File: src/rtl/load_store_unit.sv
// Load/store unit between the MIPS32 MEM stage and a word-wide data memory.
// Handles byte/halfword/word loads with extension, sub-word stores via
// read-modify-write, and flags misaligned or illegal requests.
module load_store_unit #(
  parameter int ADDR_W = 18,
  parameter int DATA_W = 32
) (
  input  logic              clk,
  input  logic              reset,
  input  logic              req_valid,
  input  logic              req_write,
  input  logic [1:0]        req_size,
  input  logic              req_unsigned,
  input  logic [ADDR_W-1:0] req_addr,
  input  logic [DATA_W-1:0] req_wdata,
  output logic              busy,
  output logic              done,
  output logic              addr_error,
  output logic [DATA_W-1:0] load_data,
  output logic [ADDR_W-1:0] mem_adress,
  output logic [DATA_W-1:0] mem_write_data,
  output logic              mem_write,
  output logic              mem_read,
  input  logic [DATA_W-1:0] mem_read_data
);

  typedef enum logic [2:0] {
    IDLE,
    RD1,
    RD2,
    WR,
    ERR
  } state_t;

  state_t            r_state;
  logic              r_write;
  logic [1:0]        r_size;
  logic              r_unsigned;
  logic [1:0]        r_off;
  logic [DATA_W-1:0] r_wdata;
  logic              r_mem_write;
  logic              r_mem_read;

  logic              w_misaligned;
  logic [7:0]        w_byte;
  logic [15:0]       w_half;
  logic [DATA_W-1:0] w_load_ext;
  logic [DATA_W-1:0] w_merged;

  // Strobes are forced low while reset is high so an in-flight write is aborted.
  assign mem_write = r_mem_write & ~reset;
  assign mem_read  = r_mem_read  & ~reset;

  // Classify the incoming request as misaligned or illegal.
  always_comb begin
    w_misaligned = 1'b0;
    case (req_size)
      2'b01:   w_misaligned = req_addr[0];
      2'b10:   w_misaligned = |req_addr[1:0];
      2'b11:   w_misaligned = 1'b1;
      default: w_misaligned = 1'b0;
    endcase
  end

  // Big-endian lane extraction/extension for loads and lane merge for sub-word stores.
  always_comb begin
    w_byte = '0;
    case (r_off)
      2'd0:    w_byte = mem_read_data[31:24];
      2'd1:    w_byte = mem_read_data[23:16];
      2'd2:    w_byte = mem_read_data[15:8];
      default: w_byte = mem_read_data[7:0];
    endcase
    w_half = r_off[1] ? mem_read_data[15:0] : mem_read_data[31:16];

    w_load_ext = mem_read_data;
    if (r_size == 2'b00) begin
      w_load_ext = r_unsigned ? {24'h000000, w_byte} : {{24{w_byte[7]}}, w_byte};
    end else if (r_size == 2'b01) begin
      w_load_ext = r_unsigned ? {16'h0000, w_half} : {{16{w_half[15]}}, w_half};
    end

    w_merged = mem_read_data;
    if (r_size == 2'b00) begin
      case (r_off)
        2'd0:    w_merged[31:24] = r_wdata[7:0];
        2'd1:    w_merged[23:16] = r_wdata[7:0];
        2'd2:    w_merged[15:8]  = r_wdata[7:0];
        default: w_merged[7:0]   = r_wdata[7:0];
      endcase
    end else if (r_off[1]) begin
      w_merged[15:0] = r_wdata[15:0];
    end else begin
      w_merged[31:16] = r_wdata[15:0];
    end
  end

  // Access sequencer with registered handshake and memory outputs.
  always_ff @(posedge clk) begin
    if (reset) begin
      r_state        <= IDLE;
      r_write        <= 1'b0;
      r_size         <= '0;
      r_unsigned     <= 1'b0;
      r_off          <= '0;
      r_wdata        <= '0;
      r_mem_write    <= 1'b0;
      r_mem_read     <= 1'b0;
      busy           <= 1'b0;
      done           <= 1'b0;
      addr_error     <= 1'b0;
      load_data      <= '0;
      mem_adress     <= '0;
      mem_write_data <= '0;
    end else begin
      done       <= 1'b0;
      addr_error <= 1'b0;
      case (r_state)
        IDLE: begin
          if (req_valid) begin
            busy       <= 1'b1;
            r_write    <= req_write;
            r_size     <= req_size;
            r_unsigned <= req_unsigned;
            r_off      <= req_addr[1:0];
            r_wdata    <= req_wdata;
            if (w_misaligned) begin
              r_state    <= ERR;
              done       <= 1'b1;
              addr_error <= 1'b1;
            end else begin
              mem_adress <= {req_addr[ADDR_W-1:2], 2'b00};
              if (req_write && req_size == 2'b10) begin
                r_state        <= WR;
                r_mem_write    <= 1'b1;
                mem_write_data <= req_wdata;
              end else begin
                r_state    <= RD1;
                r_mem_read <= 1'b1;
              end
            end
          end
        end
        RD1: r_state <= RD2;
        RD2: begin
          r_mem_read <= 1'b0;
          if (r_write) begin
            r_state        <= WR;
            r_mem_write    <= 1'b1;
            mem_write_data <= w_merged;
          end else begin
            r_state   <= IDLE;
            load_data <= w_load_ext;
            done      <= 1'b1;
            busy      <= 1'b0;
          end
        end
        WR: begin
          r_state     <= IDLE;
          r_mem_write <= 1'b0;
          done        <= 1'b1;
          busy        <= 1'b0;
        end
        ERR: begin
          r_state <= IDLE;
          busy    <= 1'b0;
        end
        default: begin
          r_state <= IDLE;
          busy    <= 1'b0;
        end
      endcase
    end
  end

endmodule
File: config.mk
export PLATFORM = asap7
export DESIGN_NAME = load_store_unit
export DESIGN_NICKNAME = d
export VERILOG_FILES = /design/src/rtl/load_store_unit.sv
export SDC_FILE = /design/constraint.sdc
export NUM_CORES = 1
export LEC_CHECK = 0
export BUFFER_PORTS_ARGS = -buffer_cell BUFx2_ASAP7_75t_R
export CORE_MARGIN = 1
export CORE_UTILIZATION = 45
export CORNER = WC
export DETAILED_ROUTE_END_ITERATION = 12
export PLACE_DENSITY = 0.81
export SLEW_MARGIN = 20
export SYNTH_ARGS = -nofsm -noshare
export SYNTH_HDL_FRONTEND = slang
export SYNTH_SLANG_ARGS = --single-unit
export TNS_END_PERCENT = 1
File: constraint.sdc
# times in ps, capacitances in fF
create_clock -name clk -period 570 [get_ports clk]
set_clock_uncertainty 10 [all_clocks]
set_input_delay 28.5 -clock clk [delete_from_list [all_inputs] [get_ports clk]]
set_output_delay 28.5 -clock clk [all_outputs]
set_load 0.5 [all_outputs]
==> results.yml, run 1 <==
route:
  wire_length_on_m2_microns: 842
  detailroute.wirelength.m3_mm: 1.131
  drtAntennaViolNets: 0
  detailroute.via_count: 8070
  route.detailed.drc: 0
  dr.first_iter.drc_count: 173
  wl_per_instance_microns: 2.123
  routed-wl-m4_microns: 289
  avgViaCountPerCell: 7.161
  wl_mm: 2.393
  drt_pre_antenna_iters: 4
final_layout:
  final_layout_size_suffix_gt1_share_pct: 47.50
  antennaDiodeCount: 0
  flow.area_growth_from_synthesis_pct: 23.93
  layout.cells.most_common_list: "BUFx2, INVx1, DFFHQNx1"
  final_design_area_no_fill_sq_um: 116.2
  postLayoutCoreUtil_pct: 56.54
  finish.net_count: 1106
  layout.cells.non_filler: 1127
  n_fill_cell: 982
  final_common_cell: "BUFx2"
yosys:
  seq_area_frac_synth_pct: 34.20
  netlist_area_sq_um: 93.78
  yosysTopAreaCell: "DFFHQNx1"
  synthArstFlopShare_pct: 0
  yosysWarnings: 1
  synth.top_cells.by_area: "DFFHQNx1, AOI221x1, OA211x2"
  syn_avg_cell_area_sq_um: 0.1219
  synthDistinctLibCells: 33
  synth_top_area_share_pct: 34.20
  yosys_most_used_dff: "DFFHQNx1"
  ys_seq_elements: 110
  syn-instance-count: 769
critical_path:
  rr_endpoint: "load_data[28]"
  critical_path.reg2reg.startpoint: "r_size[0]"
  worst-endpoint-required_ps: 665
  timing.reg2reg.worst_path_depth: 6
  worst_ep_arrival_time_ps: 623
  worstSetupEndpointType: "register"
  setup.reg_to_reg.worst_slack_ps: 41
  critical_path_peak_fanout: 24
  start_kind: "register"
  setup.worst_path.class: "register to register"
timing:
  fmaxAchievable_ghz: 1.892
  timing.final.setup_violations: 0
  grt_setup_unrepaired: "no"
  finalMaxSlewViolations: 0
  worst_pin_slew_ps: 244.4
  setup_tns_ps: 0
  final_period_minus_worst_setup_slack_ps: 528.7
  max_slew_margin_pct: 23.64
  final-hold-violation-count: 0
  timing.final.crit_share_pct: 92.75
clocking:
  quantity_of_hold_fixing_buffers_added_after_cts: 161
  clock_sinks: 110
  clk_latency_ps: 100
  htree_levels: 3
  post_cts.repair.setup_buffers: 0
  clock_tree_root: "BUFx4"
  clock_tree_from_tritoncts: "built"
  ctsLongestPathBuffers: 2
  ctsResizeCount: 0
  cts_inserted_buffers: 9
  path_clk_slew_ps: 47
die:
  coreArea_sq_um: 205.5
  io_count: 176
  floorplan.initialDensity_pct: 45.62
  horizontal_extent_of_the_die_microns: 16.44
  fp.dieH_microns: 16.44
  floorplan.die_area_sq_um: 270.1
  rows: 53
placed_design:
  place.gp.congestion: 0.5991
  placed_cells: 951
  place.port_buffers: 173
  postPlaceCellArea_sq_um: 102.0
  dp.final_hpwl_mm: 1.693
global_routing:
  grt_max_degree: 48
  first_global_vias: 7479
  track_usage_pct: 10.70
  grt_pass1_wl_mm: 3.682
  grt_remaining_overflow: 0
hold_path:
  hold_crit_endpoint: "load_data[0]"
  min-delay-start: "mem_read_data[0]"
  whs_path_depth: 5
  hold_path.class: "input port to register"
pwr:
  power.leakage_nw: 1437
  total_power_mw: 0.4514
  peakVddDrop_mv: 1.610
  powerDensity_nw_per_um2: 3884
status:
  run_status: "complete, no violations"
job:
  timing.max_cap.violations: 0
cells in the mapped netlist, drive strengths merged (2+ instances only):
cell type / n
AND2: 14
AND3: 22
AND4: 2
AO21: 30
AO221: 18
AO32: 16
AOI21: 20
AOI221: 41
BUF: 115
DFFHQN: 110
INV: 124
NAND2: 93
NOR2: 16
OA21: 20
OA211: 69
OAI21: 8
OR2: 4
OR3: 31
OR4: 8
worst max-delay path by stage:
stage                from                  to  slack, ps
2_1_floorplan  r_state[1]  mem_write_data[19]        145
3_3_place_gp    r_size[0]       load_data[31]         97
3_5_place_dp    r_size[0]       load_data[30]         82
4_1_cts         r_size[0]       load_data[28]         46
5_1_grt         r_size[0]       load_data[29]         30
6_report        r_size[0]       load_data[28]         41
where the power goes:
part	leakage (nW)	switching [mW]	internal (mW)
Clock	42.8	0.0612	0.0587
Combinational	1100	0.0612	0.0636
Sequential	290	0.0109	0.194
Total	1440	0.133	0.317
state kept, by name (all words and copies together), names as in the netlist:
signal,cells
r_state,3
load_data,32
r_off,2
r_mem_read,1
busy,1
done,1
mem_adress,16
r_unsigned,1
r_size,2
addr_error,1
r_wdata,16
mem_write_data,32
r_write,1
r_mem_write,1
worst max-delay path, stage by stage, from the launching register on:
cell	delay, ps
DFFHQNx1	147
AND2x2	103
NAND2x1	49
AO221x1	43
AO31x2	86
AOI221x1	48
BUFx2	41
metal layers:
metal  GRT usage (%)  part of all wire [%]  vias to the layer above
M4             2.688                    12                      136
M6                 0                  0.17                        0
M2             24.93                    35                     4199
M1                 -                     -                     3090
M3             21.24                    47                      643
M7                 0                     0                        -
M5             3.325                   5.2                        2
layout make-up:
class	count	area (sq um)	area share, %
Sequential cell	110	32.09	27.61
Tie cell	2	0.08748	0.07527
Clock inverter	2	0.3937	0.3387
Tap cell	106	3.091	2.660
Timing Repair Buffer	351	25.79	22.19
Inverter	124	5.453	4.692
Multi-Input combinational cell	419	47.24	40.65
Clock buffer	13	2.070	1.781
per-stage QoR:
step	setup slack, ps	hold WS (ps)
after floorplan	144.8	35.00
after global placement	96.52	66.44
after detailed placement	82.28	67.20
after CTS	45.59	6.461
after global routing	30.43	6.169
final	41.34	9.366
kinds of logic after synthesis:
family	after synthesis	share of synthesized area (%)
buffers and inverters	239	15.39
AO/OA/AOI/OAI	227	31.73
AND/OR/NAND/NOR	192	18.63
flip-flops	110	34.20
other	1	0.04664
Power figures use the tool's default switching activity.
==> run 2: changes to the inputs <==
clock period = 685 ps   (was 570 ps; I/O delays follow)
==> run 2 against run 1 <==
Clock power is 18% lower; sequential share of layout area is 0.097 points higher; count of clock-buffer cells in the layout is 1 higher; largest power group unchanged; sequential cell count stayed put; via count is 0.16% lower; setup slack better by 69 ps; critical path type unchanged.
==> results.yml, run 2 (synthesis results as in run 1) <==
critical_path:
  worst-endpoint-required_ps: 757
  setup.reg_to_reg.worst_slack_ps: 110
  start_kind: "register"
  critical_path_capture_point: "load_data[18]"
  worstSetupEndpointType: "register"
  timing.critical_path.from: "r_off[0]"
  worst_ep_arrival_time_ps: 647
  critical_path_peak_fanout: 21
  timing.reg2reg.worst_path_depth: 6
  setup.worst_path.class: "register to register"
  rr_endpoint: "load_data[18]"
  critical_path.reg2reg.startpoint: "r_off[0]"
die:
  rows: 53
  floorplan.die_area_sq_um: 270.1
  horizontal_extent_of_the_die_microns: 16.44
  io_count: 176
  coreArea_sq_um: 205.5
  fp.dieH_microns: 16.44
  floorplan.initialDensity_pct: 45.62
timing:
  setup_tns_ps: 0
  fmaxAchievable_ghz: 1.739
  setup_slack_ps: 110.0
  finalMaxSlewViolations: 0
  timing.final.crit_share_pct: 83.94
  grt_setup_unrepaired: "no"
  worst_pin_slew_ps: 237.5
  timing.final.setup_violations: 0
  max_slew_margin_pct: 25.79
  final_period_minus_worst_setup_slack_ps: 575.0
  final-hold-violation-count: 0
pwr:
  clock_power_share_pct: 26.2
  total_power_mw: 0.3751
  power_report.internal_total_mw: 0.2626
  peakVddDrop_mv: 1.370
  power.leakage_nw: 1422
  powerDensity_nw_per_um2: 3239
  power.switching_mw: 0.1110
  share_comb_of_total_power_pct: 28.0
  switching_share_pct: 29.60
  p_seq_share_pct: 45.8
placed_design:
  dp.final_hpwl_mm: 1.670
  place.port_buffers: 173
  dp_worst_setup_slack_ps: 132.9
  place.gp.congestion: 0.5975
  postPlaceCellArea_sq_um: 101.2
final_layout:
  antennaDiodeCount: 0
  final_design_area_no_fill_sq_um: 115.8
  biggestRegsByFlops: "load_data: 32 flops, mem_write_data: 32 flops"
  register_area_sq_um: 32.09
  n_fill_cell: 1010
  final_common_cell: "BUFx2"
  layout.cells.most_common_list: "BUFx2, INVx1, DFFHQNx1"
  finish.net_count: 1093
  flow.area_growth_from_synthesis_pct: 23.49
  multiInputGateArea_sq_um: 47.24
  final_layout_size_suffix_gt1_share_pct: 46.88
hold_path:
  min-delay-start: "req_valid"
  hold_path.class: "input port to register"
route:
  avgViaCountPerCell: 7.226
  wl_mm: 2.412
  drt_pre_antenna_iters: 4
  route.detailed.drc: 0
  dr.first_iter.drc_count: 283
  drtAntennaViolNets: 0
  wire_length_on_m2_microns: 848
  wl_per_instance_microns: 2.163
  detailroute.wirelength.m3_mm: 1.125
  routed-wl-m4_microns: 300
  detailroute.via_count: 8057
job:
  timing.max_cap.violations: 0
clocking:
  htree_levels: 3
  ctsLongestPathBuffers: 2
  ctsResizeCount: 0
  clock_sinks: 110
  clock_tree_from_tritoncts: "built"
  clk_latency_ps: 102
  path_clk_slew_ps: 51
  clock_tree_root: "BUFx4"
  quantity_of_hold_fixing_buffers_added_after_cts: 150
  post_cts.repair.setup_buffers: 0
  cts_inserted_buffers: 9
global_routing:
  grt_pass1_wl_mm: 3.648
  first_global_vias: 7350
  grt_max_degree: 49
  track_usage_pct: 10.63
  grt_remaining_overflow: 0
status:
  run_status: "complete, no violations"
[run 2: changes by cell type in the layout (fill, tap and decap cells not counted)]
| cell | previous run | this run |
|---|---|---|
| BUFx2 | 346 | 332 |
| BUFx3 | 4 | 1 |
| BUFx10 | 1 | 3 |
| BUFx12 | 0 | 1 |
| BUFx4f | 0 | 1 |
| BUFx5 | 0 | 1 |
[run 2: power by group through the flow]
stage | clock (mW) | combinational, mW | sequential [mW]
6_report | 0.0984 | 0.105 | 0.172
4_1_cts | 0.0988 | 0.102 | 0.172
3_5_place_dp | 0 | 0.0906 | 0.178
2_1_floorplan | 0 | 0.0789 | 0.175
5_1_grt | 0.103 | 0.110 | 0.172
3_3_place_gp | 0 | 0.0898 | 0.178
[run 2: cell type report]
type / count / area share [%]
clock buffer: 14 / 1.775
clock inverter: 2 / 0.3399
inverter: 124 / 4.709
multi-input combinational: 419 / 40.79
sequential: 110 / 27.71
tap: 106 / 2.669
tie: 2 / 0.07554
timing repair buffer: 338 / 21.93
[run 2: metrics by stage]
step	hold slack, ps	std cells	utilization, %
2_1_floorplan	40.75	770	-
3_3_place_gp	72.51	942	49.24
3_5_place_dp	72.77	942	49.24
4_1_cts	0.9449	1108	55.75
5_1_grt	0.5283	1115	56.34
6_report	4.493	1115	56.34
[run 2: per-layer routing]
metal  vias up  track usage (%)  share of wire, %
M1        3065                -                 -
M2        4199            24.87                35
M3         653            20.38                47
M4         135            2.717                12
M5           3            4.137               5.7
M6           2                0                 0
M7           -                0                 0
[run 2: worst min path at each step]
stage          slack (ps)            endpoint  depth (start not counted)
2_1_floorplan          41       load_data[25]                          2
3_3_place_gp           73  mem_write_data[28]                          3
3_5_place_dp           73  mem_write_data[24]                          3
4_1_cts               0.9           r_size[0]                          3
5_1_grt               0.5          addr_error                          3
6_report                4          r_state[1]                          4
[run 2: critical path: stages, from the launching register on]
cell	delay (ps)
DFFHQNx1	186
INVx1	99
AND2x2	65
AO221x1	49
AO31x2	69
AOI221x1	33
BUFx2	36
==> run 3: changes to the inputs <==
clock period = 535 ps   (was 685 ps; I/O delays follow)
==> run 3 against run 2 <==
Combinational power rose by 30%; via count rose by 1.7%; hold slack got worse by 0.26 ps; sequential cell count did not move; die area did not move; design area rose by 1.2%; non-clock buffer count rose by 21; core utilization rose by 0.65 points; critical path type unchanged; power rose by 24%; routed wire length rose by 2.9%; clock power rose by 12%; critical path depth rose by 1.
==> results.yml, run 3 (synthesis results as in run 1) <==
critical_path:
  rr_endpoint: "mem_write_data[25]"
  setup.worst_path.class: "register to register"
  critical_path.reg2reg.startpoint: "r_state[0]"
  cp_slowest_cell: "DFFHQNx1"
  worst_ep_arrival_time_ps: 579
  critical_path_peak_fanout: 20
  worstSetupEndpointType: "register"
  timing.reg2reg.worst_path_depth: 7
  worst-endpoint-required_ps: 610
  path_cells: "NAND2x2 -> OR2x2 -> BUFx2 -> AOI21x1 -> BUFx2 -> AOI221x1 -> BUFx2"
  slowest_delay_ps: 117
  path_common_cell: "BUFx2"
  critical_path.n_buffers_inverters: 3
  timing.critical_path.from: "r_state[0]"
  critical_path.top_delay_family: "buffers and inverters"
  start_kind: "register"
  setup.reg_to_reg.worst_slack_ps: 31
die:
  rows: 53
  floorplan.die_area_sq_um: 270.1
  coreArea_sq_um: 205.5
  floorplan.initialDensity_pct: 45.62
  horizontal_extent_of_the_die_microns: 16.44
  fp.dieH_microns: 16.44
  io_count: 176
route:
  detailroute.via_count: 8196
  route.detailed.drc: 0
  drtAntennaViolNets: 0
  routed-wl-m4_microns: 310
  wl_per_instance_microns: 2.185
  wire_length_on_m2_microns: 853
  avgViaCountPerCell: 7.215
  drt_pre_antenna_iters: 4
  dr.first_iter.drc_count: 185
  wl_mm: 2.482
  detailroute.wirelength.m3_mm: 1.169
pwr:
  switching_share_pct: 32.26
  powerDensity_nw_per_um2: 3962
  peakVddDrop_mv: 1.989
  share_comb_of_total_power_pct: 29.3
  p_seq_share_pct: 47.1
  power_report.internal_total_mw: 0.3130
  clock_power_share_pct: 23.7
  power.switching_mw: 0.1497
  power.leakage_nw: 1445
final_layout:
  biggestRegsByFlops: "load_data: 32 flops, mem_write_data: 32 flops"
  final_common_cell: "BUFx2"
  multiInputGateArea_sq_um: 47.24
  flow.area_growth_from_synthesis_pct: 24.92
  finish.net_count: 1114
  final_layout_size_suffix_gt1_share_pct: 47.96
  n_fill_cell: 1016
  register_area_sq_um: 32.09
  layout.cells.most_common_list: "BUFx2, INVx1, DFFHQNx1"
  antennaDiodeCount: 0
  postLayoutCoreUtil_pct: 56.99
global_routing:
  grt_util_m4_pct: 3.101
  global_route.usage.m3_pct: 21.81
  grt_pass1_wl_mm: 3.797
  grt_max_degree: 55
  first_global_vias: 7595
  globalRoute.busiestLayer: "M2"
  grt_remaining_overflow: 0
  gr-usage-m2_pct: 24.97
  track_usage_pct: 11.12
hold_path:
  min-delay-start: "mem_read_data[3]"
  hold_path.class: "input port to register"
  whs_path_depth: 5
  hold_crit_endpoint: "load_data[3]"
clocking:
  post_cts.repair.setup_buffers: 0
  clock_tree_from_tritoncts: "built"
  htree_levels: 3
  clk_latency_ps: 104
  clock_tree_root: "BUFx4"
  cts_inserted_buffers: 9
  path_clk_slew_ps: 52
  ctsLongestPathBuffers: 2
  clock_sinks: 110
timing:
  setup_tns_ps: 0
  final_period_minus_worst_setup_slack_ps: 504.0
  timing.final.crit_share_pct: 94.20
  finalMaxSlewViolations: 0
  worst_pin_slew_ps: 219.5
  grt_setup_unrepaired: "no"
  fmaxAchievable_ghz: 1.984
  final-hold-violation-count: 0
  timing.final.setup_violations: 0
  max_slew_margin_pct: 31.40
placed_design:
  dp.final_hpwl_mm: 1.675
  place.gp.congestion: 0.5780
  place.port_buffers: 173
status:
  run_status: "complete, no violations"
job:
  timing.max_cap.violations: 0
==> run 3: cell count changes in the layout (fill, tap and decap cells not counted), sizes merged <==
cell and delta:
BUF +17, CKINVDC +3, INV +1
==> run 3: worst max-delay path by stage <==
| stage | slack (ps) | cells past startpoint | to |
|---|---|---|---|
| after floorplan | 110 | 8 | mem_write_data[19] |
| after global placement | 83 | 5 | load_data[24] |
| after detailed placement | 74 | 5 | load_data[26] |
| after CTS | 46 | 7 | mem_write_data[25] |
| after global routing | 20 | 7 | mem_write_data[25] |
| final | 31 | 7 | mem_write_data[25] |
==> run 3: area by class of cell <==
| cell class | instances | share of cell area, % |
|---|---|---|
| Tap cell | 106 | 2.638 |
| Clock inverter | 6 | 1.282 |
| Clock buffer | 10 | 0.9583 |
| Sequential cell | 110 | 27.39 |
| Timing Repair Buffer | 359 | 22.68 |
| Inverter | 124 | 4.655 |
| Tie cell | 2 | 0.07467 |
| Multi-Input combinational cell | 419 | 40.32 |
==> run 3: power by group through the flow <==
stage          sequential [mW]  clock [mW]  combinational (mW)
2_1_floorplan            0.223           0               0.101
3_3_place_gp             0.226           0               0.118
3_5_place_dp             0.226           0               0.118
4_1_cts                  0.218       0.110               0.133
5_1_grt                  0.219       0.116               0.142
6_report                 0.218       0.110               0.136
==> run 3: metrics by stage <==
stage	cells	worst slack (ps)	hold WS, ps	power (mW)	cell area (sq um)
floorplan	770	109.8	33.25	0.3242	93.82
CTS	1133	46.03	0.004829	0.4616	116.9
finish	1136	31.05	4.228	0.4641	117.2
detailed placement	954	73.85	66.16	0.3448	102.4
global placement	954	82.62	64.94	0.3438	102.4
global route	1136	19.59	0.05185	0.4768	117.2
==> run 3: what timing repair did <==
| action | in CTS | in global routing |
|---|---|---|
| hold buffers | 163 | 3 |
| hold endpoints to repair | 98 | 3 |
| resized for setup | 0 | 0 |
==> run 3: worst min-delay path, cell delays in order <==
cell and delay, ps:
BUFx2 29, INVx1 16, OA21x2 31, OA21x2 30, OAI21x1 13
==> run 3: layer usage <==
| metal | vias up | share of wire, % |
|---|---|---|
| M4 | 164 | 12 |
| M6 | 0 | 0 |
| M2 | 4228 | 34 |
| M7 | - | 0 |
| M1 | 3107 | - |
| M3 | 697 | 47 |
| M5 | 0 | 6.0 |
